==> src/rtl/adder_pkg.sv <==
// Shared types and helpers for the pipelined adder.
// ADDER_STAGE_T(W) builds the per-stage register type for a given operand width.
`ifndef ADDER_PKG_SV
`define ADDER_PKG_SV

`define ADDER_STAGE_T(W) struct packed { logic vld; logic c; logic [(W)-1:0] a; logic [(W)-1:0] b; logic [(W)-1:0] s; }

package adder_pkg;

   localparam int DEFAULT_WIDTH  = 8;
   localparam int DEFAULT_STAGES = 2;

   typedef `ADDER_STAGE_T(DEFAULT_WIDTH) stage_default_t;

   function automatic int slice_w(input int width, input int stages);
      return width / stages;
   endfunction

endpackage

`endif

==> src/rtl/pipelined_adder_slice.sv <==
// Combinational W-bit ripple-carry slice built from full-adder cells.
// Also exposes the carry into the MSB so the top slice can derive signed overflow.
module adder_slice #(
   parameter int W = 4
) (
   input  logic [W-1:0] i_a,
   input  logic [W-1:0] i_b,
   input  logic         i_cin,
   output logic [W-1:0] o_sum,
   output logic         o_cout,
   output logic         o_c_msb
);

   logic [W:0] w_c;

   always_comb begin
      w_c    = '0;
      o_sum  = '0;
      w_c[0] = i_cin;
      for (int i = 0; i < W; i++) begin
         o_sum[i]  = i_a[i] ^ i_b[i] ^ w_c[i];
         w_c[i+1]  = (i_a[i] & i_b[i]) | (w_c[i] & (i_a[i] ^ i_b[i]));
      end
   end

   assign o_cout  = w_c[W];
   assign o_c_msb = w_c[W-1];

endmodule

==> src/rtl/pipelined_adder.sv <==
// Valid/ready pipelined ripple-carry adder, one carry-chain slice per register stage.
// Define ADDER_SUBTRACT_EN to add the `sub` input (a + ~b + 1, cin ignored).
module pipelined_adder
   import adder_pkg::*;
#(
   parameter int WIDTH  = 8,
   parameter int STAGES = 2
) (
   input  logic             clk,
   input  logic             rst,
   input  logic             in_valid,
   output logic             in_ready,
   input  logic [WIDTH-1:0] a,
   input  logic [WIDTH-1:0] b,
   input  logic             cin,
`ifdef ADDER_SUBTRACT_EN
   input  logic             sub,
`endif
   output logic             out_valid,
   input  logic             out_ready,
   output logic [WIDTH-1:0] sum,
   output logic             cout,
   output logic             overflow
);

   localparam int SLICE = slice_w(WIDTH, STAGES);

   typedef `ADDER_STAGE_T(WIDTH) stage_t;

   if ((STAGES < 1) || (STAGES > WIDTH) || ((WIDTH % STAGES) != 0)) begin : g_bad_cfg
      $error("pipelined_adder: WIDTH must be a multiple of STAGES and 1 <= STAGES <= WIDTH");
   end

   stage_t           r_stg [STAGES];
   stage_t           w_nxt [STAGES];
   logic             r_ovf;
   logic             w_ovf_nxt;
   logic             w_adv;
   logic [WIDTH-1:0] w_b_in;
   logic             w_cin;

`ifdef ADDER_SUBTRACT_EN
   assign w_b_in = sub ? ~b : b;
   assign w_cin  = sub ? 1'b1 : cin;
`else
   assign w_b_in = b;
   assign w_cin  = cin;
`endif

   assign w_adv    = !r_stg[STAGES-1].vld || out_ready;
   assign in_ready = w_adv;

   // Stage 0 takes the operands; bubbles enter as all-zero so idle outputs read zero.
   for (genvar k = 0; k < STAGES; k++) begin : g_stage
      stage_t           w_prv;
      logic [SLICE-1:0] w_s;
      logic             w_co;
      logic             w_cm;

      if (k == 0) begin : g_first
         assign w_prv = in_valid ? stage_t'({1'b1, w_cin, a, w_b_in, {WIDTH{1'b0}}}) : stage_t'('0);
      end else begin : g_next
         assign w_prv = r_stg[k-1];
      end

      adder_slice #(.W(SLICE)) u_slice (
         .i_a     (w_prv.a[k*SLICE +: SLICE]),
         .i_b     (w_prv.b[k*SLICE +: SLICE]),
         .i_cin   (w_prv.c),
         .o_sum   (w_s),
         .o_cout  (w_co),
         .o_c_msb (w_cm)
      );

      always_comb begin
         w_nxt[k]                     = w_prv;
         w_nxt[k].c                   = w_co;
         w_nxt[k].s[k*SLICE +: SLICE] = w_s;
      end

      if (k == STAGES-1) begin : g_last
         assign w_ovf_nxt = w_cm ^ w_co;
      end
   end

   always_ff @(posedge clk) begin
      if (rst) begin
         for (int i = 0; i < STAGES; i++) begin
            r_stg[i] <= '0;
         end
         r_ovf <= 1'b0;
      end else if (w_adv) begin
         for (int i = 0; i < STAGES; i++) begin
            r_stg[i] <= w_nxt[i];
         end
         r_ovf <= w_ovf_nxt;
      end
   end

   assign out_valid = r_stg[STAGES-1].vld;
   assign sum       = r_stg[STAGES-1].s;
   assign cout      = r_stg[STAGES-1].c;
   assign overflow  = r_ovf;

endmodule

==> config.mk <==
export PLATFORM = asap7
export DESIGN_NAME = pipelined_adder
export DESIGN_NICKNAME = d
export VERILOG_FILES = /design/src/rtl/adder_pkg.sv /design/src/rtl/pipelined_adder_slice.sv /design/src/rtl/pipelined_adder.sv
export SDC_FILE = /design/constraint.sdc
export NUM_CORES = 1
export LEC_CHECK = 0
export BUFFER_PORTS_ARGS = -buffer_cell BUFx3_ASAP7_75t_R
export CAP_MARGIN = 20
export CELL_PAD_IN_SITES_DETAIL_PLACEMENT = 2
export CELL_PAD_IN_SITES_GLOBAL_PLACEMENT = 2
export CORE_MARGIN = 0.5
export CORE_UTILIZATION = 37
export CORNER = WC
export CTS_CLUSTER_SIZE = 28
export DETAILED_ROUTE_END_ITERATION = 10
export PLACE_DENSITY_LB_ADDON = 0.1
export SYNTH_ARGS = -nofsm -noshare
export SYNTH_HDL_FRONTEND = slang
export SYNTH_HIERARCHICAL = 1
export SYNTH_MINIMUM_KEEP_SIZE = 0
export SYNTH_SLANG_ARGS = --single-unit
==> constraint.sdc <==
# times in ps, capacitances in fF
create_clock -name clk -period 1070 [get_ports clk]
set_clock_uncertainty 15 [all_clocks]
set_input_delay 53.5 -clock clk [delete_from_list [all_inputs] [get_ports clk]]
set_output_delay 53.5 -clock clk [all_outputs]
set_load 1 [all_outputs]
# Yosys cells after proc, flatten, opt, wreduce, memory -nomap -nowiden
# Memories as Yosys holds them, arrays and structs flattened.
# Cells that the tools add are included.
[word_totals]
input_bits = 21
n_memories = 1
word_cells = 55
latch_bits = 0
mem_bits_rw = 52
register_bits = 1
output_inout_bits = 12
romBits = 0
[op_classes]
bitwise_logic = 43
n_eq_ne = 0
multipliers = 0
shifts = 0
addsub = 0
mux = 8
div_mod_pow = 0
order_cmp = 0
reduce_logical = 2
[memory_table]
columns = ["name", "words", "width", "read_ports", "rd_clocked_by_memory_dff", "write_ports", "line_no", "text"]
rows = [
  ["r_stg", 2, 26, 2, 0, 2, "pipelined_adder.sv:34", "stage_t r_stg [STAGES];"],
]
[op_table]
columns = ["cell", "count"]
rows = [
  ["$mux 26", 3],
  ["$xor 1x1->1", 17],
  ["$and 1x1->1", 16],
  ["$or 1x1->1", 10],
  ["$mux 1", 5],
  ["$logic_not 1->1", 1],
  ["$logic_or 1x1->1", 1],
]

# Depth between registers and ports, before layout
# Gate-level depths: netlist (run 1).
[logic_depth]
ltp_word = 11
depth_mapped = 13
depth_no_buf = 11

# By module
# The synthesis (run 1) kept the hierarchy.
[modules_own_cells]
columns = ["mod", "area_each_um2", "seq_area_each_um2", "n_inst", "cells_each"]
rows = [
  ["pipelined_adder", 17.321, 7.290, 1, 137],
  ["adder_slice", 1.400, 0.000, 2, 12],
]

# Worst setup path after synthesis (run 1)
# OpenSTA, ideal clock, no wires.
[synth_path]
path_type = "in2reg"
from = "input in_valid"
to = "memory r_stg[0][3] (netlist name)"
required_time_ps = 1027.4
n_path_buf = 2
path_stages = 12
t_arrival_ps = 489.4
setup_slack_ps = 538.0
setup_ps = 27.6
path_cell_list = "BUFx2 AND2x2 FAx1 INVx3 FAx1 INVx3 FAx1 INVx3 FAx1 INVx3 OA211x2 BUFx2"
[synth_rtl]
columns = ["item", "line_no", "text"]
rows = [
  ["from (decl)", "pipelined_adder.sv:11", "input logic in_valid,"],
  ["to (decl)", "pipelined_adder.sv:34", ""],
]

==> results by group, run 1 <==
STA
  – Maximum clock rate: 1898 MHz
  – Worst-Margin Slew: 218.0 ps
  – RSZ-0062 raised after global routing: no
  – Hold slack final: 6.411 ps
  – Fin crit period: 526.9 ps
  – Tcrit/Tclk final: 0.4924
  – Final Setup Violations: 0
  – Slew headroom: 0.3188
  – Hold Vio Cnt, Final: 0
  – Min setup slack post-route: 543.1 ps
  – Max-slew violations: 0
  – TNS Setup: 0 ps

CTS
  – CTS tree: built
  – Clk slew on worst S/H paths: 67 ps
  – Worst-Skew Late Latency: 74 ps
  – # H-tree levels: 1
  – Sink Count: 25
  – Total CTS buffers: 3
  – CTS root buffer: BUFx2
  – Post-CTS Resized: 0
  – Largest buffer count on any clock path: 2

Global routing
  – GRT Util Overall: 0.05787
  – Grt ovf: 0
  – Largest net degree at the start of global routing: 27
  – Vias in the first global route: 1258
  – First-pass GRT wire length: 513 µm

Pwr
  – Clock group share of total power: 0.210
  – Share of power burned in registers: 0.545
  – Sw frac: 0.2615
  – PnR Total Power: 0.04497 mW
  – Leakage: 297.0 nW
  – PwrDens: 1990 mW/mm²
  – Comb pwr share: 0.246
  – Internal power: 0.03291 mW
  – Worst vdd ir: 0.3966 mV
  – NetSw: 0.01176 mW

Synthesis
  – Adder-cell share of the synthesized area: 0.08116
  – Sequential-to-total area share from yosys stat: 0.3623
  – Yosys cell types: 18
  – Synthesized area: 20.12 µm²
  – Area contributors post-synth: DFFHQNx1 36%, OA211x2 8.7%, FAx1 8.1%, AND2x2 7.4%, INVx3 5.8%
  – Ys Warns: 34
  – Post-Syn Instances: 161
  – Yosys top cell by area: DFFHQNx1
  – #FFs+latches synth: 25
  – Largest family of logic cells by synthesized area: buffers and inverters
  – Post-Syn Area per Cell: 0.1250 µm²
  – Simple-gate share of the synthesized area: 0.1812
  – Compound-Gate Fraction of Synth Area: 0.1435
  – Area share of the largest cell type after synthesis: 0.3623
  – Xor-xnor portion of the synthesized cell area: 0.007971
  – Mapped Nets: 190

Final layout
  – FILL cells: 364
  – Layout cell share with drive strength beyond 1: 0.5932
  – Core Util, Final: 0.4252
  – Finished Layout Cells: 231
  – Final net count: 207
  – Antenna diodes: 0
  – Multi-input logic area: 8.325 µm²
  – Area Overhead vs Synth: 12.32%
  – Fin area: 22.60 µm²
  – Reg area: 7.290 µm²

Setup path
  – Startpoint types: flip-flop
  – WP data arrival: 567 ps
  – Critical Path RT: 1110 ps
  – Critical path peak fanout: 2
  – Critical path type: reg -> reg
  – FF-to-FF setup slack: 543 ps
  – Critical path capture point type: flip-flop

Floorplan
  – Chip Height: 8.374 µm
  – IO Pins: 33
  – DIE WIDTH: 8.374 µm
  – Core area: 53.14 µm²
  – DIE AREA: 70.12 µm²
  – Initial Util: 0.3786
  – Core Rows: 27

Outcome
  – Outcome: finished, final reports clean

Placement
  – Worst slack, placed: 528.7 ps
  – Post-DP HPWL: 228.4 µm
  – Port bufs: 32
  – Placed cell count: 225
  – Placed Area: 22.16 µm²
  – GP Congestion: 0.5213

Routing
  – Routed vias: 1159
  – Post-route ant nets: 0
  – Drt wl/cell: 1.277 µm
  – Total wire length: 295 µm
  – Pre-antenna DRT Iters: 4
  – DR vias/cell: 5.017
  – DRC: 0
  – DRT iter0 DRCs: 36

Flow run
  – Max cap viols: 0

Min path
  – Hold WC Path Type: in -> reg
-- placed cells by master (no fill, tap or decap), types with 6 or more instances in the layout --
| cell type | count |
|---|---|
| AND3x1 | 8 |
| AND2x2 | 17 |
| DFFHQNx1 | 25 |
| BUFx3 | 32 |
| OA211x2 | 15 |
| INVx3 | 16 |
| OA21x2 | 10 |
| INVx1 | 21 |
| FAx1 | 8 |
| NAND2x1 | 9 |
| BUFx2 | 6 |
| OR2x2 | 6 |
-- area by class of cell --
| type | count | share of cell area |
|---|---|---|
| Multi-Input combinational cell | 76 | 0.3684 |
| Inverter | 38 | 0.09613 |
| Clock buffer | 4 | 0.01290 |
| Timing Repair Buffer | 34 | 0.1303 |
| Tap cell | 54 | 0.06968 |
| Sequential cell | 25 | 0.3226 |
-- per-layer routing --
layer  vias to the layer above  part of all wire  routed length (µm)  track usage
M5                           0             0.041                  12      0.02284
M1                         488                 -                   -            -
M4                          15             0.061                  18      0.01943
M7                           -                 0                   0            0
M2                         608              0.46                 137       0.1349
M6                           0                 0                   0            0
M3                          48              0.43                 126       0.1061
-- worst paths after layout --
check,startpoint,endpoint,cells after the start
max,r_stg[0][12]$_SDFFCE_PN0P_,r_stg[0][33]$_SDFFCE_PN0P_,11
min,a[6],r_stg[0][22]$_SDFFCE_PN0P_,3
max reg2reg,r_stg[0][12]$_SDFFCE_PN0P_,r_stg[0][33]$_SDFFCE_PN0P_,11
min reg2reg,r_stg[0][25]$_SDFFCE_PN0P_,r_stg[0][51]$_SDFFCE_PN0P_,1
-- flip-flops by register name (all words and copies together), names as in the netlist --
signal    cells
overflow      1
r_stg        24
-- cells in the mapped netlist --
cell and instances:
DFFHQNx1 25, BUFx3 9, INVx4 1, BUFx2 8, AND2x2 17, OR2x2 6, FAx1 8, XOR2x2 1
OA21x2 10, NOR2x2 1, INVx1 21, BUFx6f 3, AOI21x1 1, INVx3 16, BUFx12f 2, NAND2x1 9
AND3x1 8, OA211x2 15
-- cells by family after synthesis --
family	after synthesis
adders and majority gates	8
AOI/OAI and AO/OA	26
and+or+nand+nor	41
DFF	25
xor gates and xnor gates	1
buffers and inverters	60
-- what timing repair did --
action | CTS | global route
hold buffers | 2 | 0
setup buffers | 0 | 0
hold endpoints to repair | 1 | 0
-- critical path: stages (launching register included) --
cell and delay (ps):
DFFHQNx1 86, INVx1 24, FAx1 51, INVx3 20
FAx1 45, INVx3 20, FAx1 45, INVx3 24
FAx1 93, INVx3 18, OR2x2 29, OA211x2 38
-- power by group through the flow --
stage,clock [mW],combinational (mW),sequential (mW)
floorplan,0,0.00991,0.0253
global placement,0,0.0109,0.0254
detailed placement,0,0.0111,0.0254
CTS,0.00970,0.0112,0.0245
global route,0.0102,0.0117,0.0246
finish,0.00943,0.0111,0.0245
Note: power is estimated with default switching activity, not from simulation.
==> inputs of run 2 (changes only) <==
--- a/config.mk
+++ b/config.mk
@@ -10,7 +10,7 @@
 export CELL_PAD_IN_SITES_DETAIL_PLACEMENT = 2
 export CELL_PAD_IN_SITES_GLOBAL_PLACEMENT = 2
 export CORE_MARGIN = 0.5
-export CORE_UTILIZATION = 37
+export CORE_UTILIZATION = 31
 export CORNER = WC
 export CTS_CLUSTER_SIZE = 28
 export DETAILED_ROUTE_END_ITERATION = 10
==> constraint.sdc (replaced) <==
# times in ps, capacitances in fF
create_clock -name clk -period 450 [get_ports clk]
set_clock_uncertainty 15 [all_clocks]
set_input_delay 22.5 -clock clk [delete_from_list [all_inputs] [get_ports clk]]
set_output_delay 22.5 -clock clk [all_outputs]
set_load 1 [all_outputs]
==> results by group, run 2 (synthesis results as in run 1) <==
STA
  – Tcrit/Tclk final: 1.181
  – Final Setup Violations: 4
  – Max-slew violations: 0
  – Maximum clock rate: 1882 MHz
  – Slew headroom: 0.6567
  – Worst-Margin Slew: 109.8 ps
  – Hold Vio Cnt, Final: 0
  – RSZ-0062 raised after global routing: yes
  – Min setup slack post-route: -81.31 ps
  – Fin crit period: 531.3 ps

Routing
  – DRC: 0
  – DR vias/cell: 4.853
  – Post-route ant nets: 0
  – Pre-antenna DRT Iters: 2
  – Total wire length: 339 µm
  – Routed vias: 1257
  – DRT iter0 DRCs: 35
  – Drt wl/cell: 1.309 µm

Setup path
  – Critical path type: reg -> reg
  – FF-to-FF setup slack: -81 ps
  – FF-to-FF path depth: 11
  – Critical Path RT: 489 ps
  – Worst R2R Start: r_stg[0][12]$_SDFFCE_PN0P_
  – Critical path capture point type: flip-flop
  – Startpoint types: flip-flop
  – Critical path peak fanout: 2
  – WP data arrival: 570 ps
  – Reg2Reg Capture Point: r_stg[0][33]$_SDFFCE_PN0P_

Final layout
  – Final net count: 231
  – Finished Layout Cells: 259
  – Layout cell share with drive strength beyond 1: 0.6468
  – Reg with most FFs: r_stg
  – Max reg flops: 24
  – Antenna diodes: 0
  – Area Overhead vs Synth: 22.61%
  – Fin area: 24.67 µm²
  – Leading cell types in the layout, fill and taps excluded: 33 x BUFx3, 29 x BUFx2, 25 x DFFHQNx1
  – Most common cell after layout, fill and taps aside: BUFx3

Floorplan
  – DIE WIDTH: 9.056 µm
  – IO Pins: 33
  – DIE AREA: 82.01 µm²
  – Core Rows: 29
  – Core area: 62.58 µm²
  – Chip Height: 9.056 µm
  – Initial Util: 0.3215

Global routing
  – Vias in the first global route: 1368
  – Grt ovf: 0
  – First-pass GRT wire length: 570 µm
  – GRT Util Overall: 0.05654
  – Largest net degree at the start of global routing: 26
  – M4 usage: 0.01297
  – Gr busiest metal: M2
  – M2 GRT Util: 0.1197
  – M3 usage: 0.1156

Min path
  – Hold WC Path Type: in -> reg
  – Hold path startpoint: b[4]
  – Worst hold path depth: 4
  – Hold worst-path end: r_stg[0][12]$_SDFFCE_PN0P_

CTS
  – CTS root buffer: BUFx2
  – # H-tree levels: 1
  – Total CTS buffers: 3
  – Clk slew on worst S/H paths: 64 ps
  – Worst-Skew Late Latency: 73 ps
  – CTS tree: built
  – Largest buffer count on any clock path: 2
  – Sink Count: 25

Pwr
  – Leakage: 331.3 nW
  – PwrDens: 4428 mW/mm²
  – Worst vdd ir: 0.9272 mV

Placement
  – Post-DP HPWL: 252.2 µm
  – Port bufs: 32
  – Placed Area: 22.85 µm²
  – Placed cell count: 234
  – GP Congestion: 0.5001

Outcome
  – Violated checks: negative setup slack
  – Outcome: finished with violations

Flow run
  – Max cap viols: 0
[run 2: changes by cell type in the layout (fill, tap and decap cells not counted)]
cell,change
BUFx2,+23
AND2x2,-3
AND2x4,+3
BUFx3,+1
INVx1,-1
INVx2,+1
[run 2: final cells by class]
class | count | area [µm²]
Sequential cell | 25 | 7.290
Tap cell | 58 | 1.691
Multi-Input combinational cell | 76 | 8.500
Fill cell | 428 | 37.91
Timing Repair Buffer | 58 | 4.709
Inverter | 38 | 2.187
Clock buffer | 4 | 0.2916
[run 2: timing repair]
item | 4_1_cts | 5_1_grt
setup buffers | 1 | 2
gates resized for setup | 0 | 0
endpoints found under the hold margin | 9 | 6
hold buffers | 12 | 6
pin swaps | 1 | 0
setup endpoints to repair | 4 | 4
[run 2: per-stage QoR]
step,util,setup TNS (ps),power [mW],hold WS (ps),worst slack [ps]
after CTS,0.3849,-183.3,0.1098,0.03159,-81.87
after detailed placement,0.3651,-211.3,0.08734,23.75,-69.60
after floorplan,-,-209.0,0.08416,-1.178,-76.49
after global placement,0.3651,-181.6,0.08685,24.11,-63.74
after global routing,0.3942,-265.8,0.1129,1.944,-102.0
final,0.3942,-183.6,0.1092,4.562,-81.31
[run 2: how the worst max path moves through the flow]
stage	startpoint	end	cells after the start
finish	r_stg[0][12]$_SDFFCE_PN0P_	r_stg[0][33]$_SDFFCE_PN0P_	11
global route	r_stg[0][12]$_SDFFCE_PN0P_	r_stg[0][33]$_SDFFCE_PN0P_	11
detailed placement	r_stg[0][12]$_SDFFCE_PN0P_	r_stg[0][33]$_SDFFCE_PN0P_	11
floorplan	r_stg[0][12]$_SDFFCE_PN0P_	r_stg[0][33]$_SDFFCE_PN0P_	12
global placement	r_stg[0][12]$_SDFFCE_PN0P_	r_stg[0][33]$_SDFFCE_PN0P_	11
CTS	r_stg[0][12]$_SDFFCE_PN0P_	r_stg[0][33]$_SDFFCE_PN0P_	11
[run 2: where the power goes]
| group | switching [mW] | internal, mW | total [mW] |
|---|---|---|---|
| Combinational | 0.0119 | 0.0168 | 0.0290 |
| Clock | 0.0151 | 0.00708 | 0.0222 |
| Sequential | 0.00166 | 0.0564 | 0.0581 |
| Total | 0.0286 | 0.0803 | 0.109 |
[run 2: metal layers]
metal | up-vias | wire length [µm]
M3 | 43 | 165
M4 | 14 | 18
M7 | - | 0
M2 | 665 | 139
M6 | 0 | 0
M1 | 535 | -
M5 | 0 | 15
[run 2: worst max-delay path, cell delays in order (launching register included)]
cell and delay [ps]:
DFFHQNx1 93, INVx2 20, FAx1 49, INVx3 20, FAx1 45, INVx3 20
FAx1 46, INVx3 23, FAx1 94, INVx3 18, OR2x2 30, OA211x2 38
==> inputs of run 3 (changes only) <==
--- a/config.mk
+++ b/config.mk
@@ -15,6 +15,7 @@
 export CTS_CLUSTER_SIZE = 28
 export DETAILED_ROUTE_END_ITERATION = 10
 export PLACE_DENSITY_LB_ADDON = 0.1
+export REMOVE_ABC_BUFFERS = 1
 export SYNTH_ARGS = -nofsm -noshare
 export SYNTH_HDL_FRONTEND = slang
 export SYNTH_HIERARCHICAL = 1
==> results by group, run 3 (synthesis results as in run 1) <==
Outcome
  – Outcome: finished with violations
  – Violated checks: negative setup slack

CTS
  – Worst-Skew Late Latency: 75 ps
  – Setup bufs post-CTS: 0
  – CTS root buffer: BUFx2
  – Sink Count: 25
  – Largest buffer count on any clock path: 2
  – CTS tree: built
  – Total CTS buffers: 3
  – # H-tree levels: 1
  – Clk slew on worst S/H paths: 68 ps

Setup path
  – Critical path peak fanout: 2
  – Cell family with most CP delay: adder cells
  – WP data arrival: 569 ps
  – Crit-path slowest cell: DFFHQNx1
  – Critical-path cell list: INVx2, FAx1, INVx3, FAx1, INVx3, FAx1, INVx3, FAx1, INVx3, OR2x2, OA211x2
  – FF-to-FF setup slack: -80 ps
  – Critical Path RT: 489 ps
  – CP max stage delay: 94 ps
  – Critical path capture point type: flip-flop
  – Buf/Inv on CP: 5
  – Reg2Reg Capture Point: r_stg[0][33]$_SDFFCE_PN0P_
  – Worst R2R Start: r_stg[0][12]$_SDFFCE_PN0P_
  – FF-to-FF path depth: 11
  – Startpoint types: flip-flop
  – Critical path type: reg -> reg

Floorplan
  – DIE AREA: 82.01 µm²
  – DIE WIDTH: 9.056 µm
  – IO Pins: 33
  – Initial Util: 0.3215
  – Core Rows: 29
  – Chip Height: 9.056 µm
  – Core area: 62.58 µm²

Routing
  – M4 wire len: 15 µm
  – Total wire length: 341 µm
  – Wire length on M3: 171 µm
  – DR vias/cell: 4.884
  – DRT iter0 DRCs: 28
  – Routed vias: 1265
  – Drt wl/cell: 1.317 µm
  – M2 WL: 138 µm
  – Pre-antenna DRT Iters: 2
  – Post-route ant nets: 0
  – DRC: 0

Global routing
  – First-pass GRT wire length: 581 µm
  – Largest net degree at the start of global routing: 26
  – GRT Util Overall: 0.05725
  – Grt ovf: 0
  – Vias in the first global route: 1408

STA
  – Maximum clock rate: 1886 MHz
  – Final Setup Violations: 4
  – RSZ-0062 raised after global routing: yes
  – Min setup slack post-route: -80.16 ps
  – Hold Vio Cnt, Final: 0
  – Worst-Margin Slew: 164.3 ps
  – Tcrit/Tclk final: 1.178
  – Hold slack final: 4.798 ps
  – Max-slew violations: 0
  – Fin crit period: 530.2 ps
  – Slew headroom: 0.4867

Pwr
  – Leakage: 325.3 nW
  – PwrDens: 4483 mW/mm²
  – Internal power: 0.08033 mW
  – Comb pwr share: 0.263
  – Worst vdd ir: 0.9032 mV
  – Clock group share of total power: 0.207
  – Share of power burned in registers: 0.530
  – NetSw: 0.02922 mW
  – Sw frac: 0.2659

Final layout
  – FILL cells: 430
  – Layout cell share with drive strength beyond 1: 0.6468
  – Leading cell types in the layout, fill and taps excluded: 34 x BUFx3, 28 x BUFx2, 25 x DFFHQNx1
  – Antenna diodes: 0
  – Max reg flops: 24
  – Most common cell after layout, fill and taps aside: BUFx3
  – Finished Layout Cells: 259
  – Area Overhead vs Synth: 21.81%
  – Reg with most FFs: r_stg
  – Final net count: 231

Placement
  – Post-DP HPWL: 256.3 µm
  – Worst slack, placed: -74.83 ps
  – GP Congestion: 0.4930
  – Placed cell count: 235
  – Port bufs: 32

Min path
  – Hold worst-path end: r_stg[0][23]$_SDFFCE_PN0P_
  – Hold WC Path Type: in -> reg
  – Worst hold path depth: 4
  – Hold path startpoint: a[7]

Flow run
  – Max cap viols: 0
-- run 3: cell count changes in the layout (fill, tap and decap cells not counted) --
cell and delta:
AND2x2 +3, AND2x4 -3, BUFx3 +1, BUFx2 -1
-- run 3: power by group through the flow --
stage	clock network (mW)	registers, mW	logic [mW]
6_report	0.0228	0.0582	0.0289
5_1_grt	0.0246	0.0585	0.0306
2_1_floorplan	0	0.0601	0.0181
4_1_cts	0.0235	0.0582	0.0287
3_5_place_dp	0	0.0603	0.0269
3_3_place_gp	0	0.0602	0.0266
-- run 3: how the worst max path moves through the flow --
| stage | to | start | cells after the start | slack (ps) |
|---|---|---|---|---|
| 6_report | r_stg[0][33]$_SDFFCE_PN0P_ | r_stg[0][12]$_SDFFCE_PN0P_ | 11 | -80 |
| 3_5_place_dp | r_stg[0][33]$_SDFFCE_PN0P_ | r_stg[0][12]$_SDFFCE_PN0P_ | 11 | -75 |
| 3_3_place_gp | r_stg[0][33]$_SDFFCE_PN0P_ | r_stg[0][12]$_SDFFCE_PN0P_ | 11 | -68 |
| 4_1_cts | r_stg[0][33]$_SDFFCE_PN0P_ | r_stg[0][12]$_SDFFCE_PN0P_ | 11 | -84 |
| 2_1_floorplan | r_stg[0][33]$_SDFFCE_PN0P_ | r_stg[0][12]$_SDFFCE_PN0P_ | 11 | -56 |
| 5_1_grt | r_stg[0][33]$_SDFFCE_PN0P_ | r_stg[0][12]$_SDFFCE_PN0P_ | 11 | -105 |
-- run 3: area by class of cell --
class,count,area [µm²],share of cell area
clock buffer,4,0.2916,0.01190
inverter,38,2.187,0.08923
multi-input combinational,76,8.325,0.3397
sequential,25,7.290,0.2974
tap,58,1.691,0.06901
timing repair buffer,58,4.724,0.1927
-- run 3: per-layer routing --
layer,vias to the layer above,part of all wire,global-route usage
M1,535,-,-
M2,668,0.40,0.1146
M3,43,0.50,0.1240
M4,19,0.044,0.01608
M5,0,0.044,0.02161
M6,0,0,0
M7,-,0,0
-- run 3: stage by stage --
step	cell area, µm²	setup TNS, ps	utilization	power [mW]
4_1_cts	24.14	-195.6	0.3858	0.1105
5_1_grt	24.51	-266.7	0.3917	0.1137
3_3_place_gp	22.74	-178.6	0.3635	0.08679
3_5_place_dp	22.74	-215.1	0.3635	0.08725
6_report	24.51	-180.6	0.3917	0.1099
2_1_floorplan	17.79	-104.2	-	0.07825
-- run 3: worst reg2reg max path, stage by stage, from the launching register on --
cell      delay [ps]
DFFHQNx1          94
INVx2             20
FAx1              50
INVx3             20
FAx1              45
INVx3             20
FAx1              46
INVx3             23
FAx1              92
INVx3             17
OR2x2             29
OA211x2           38
-- run 3: what timing repair did --
| item | 4_1_cts | 5_1_grt |
|---|---|---|
| hold endpoints to repair | 10 | 5 |
| endpoints found under the setup margin | 4 | 4 |
| pin swaps | 0 | 0 |
| hold buffers | 15 | 5 |
| gates resized for setup | 1 | 0 |
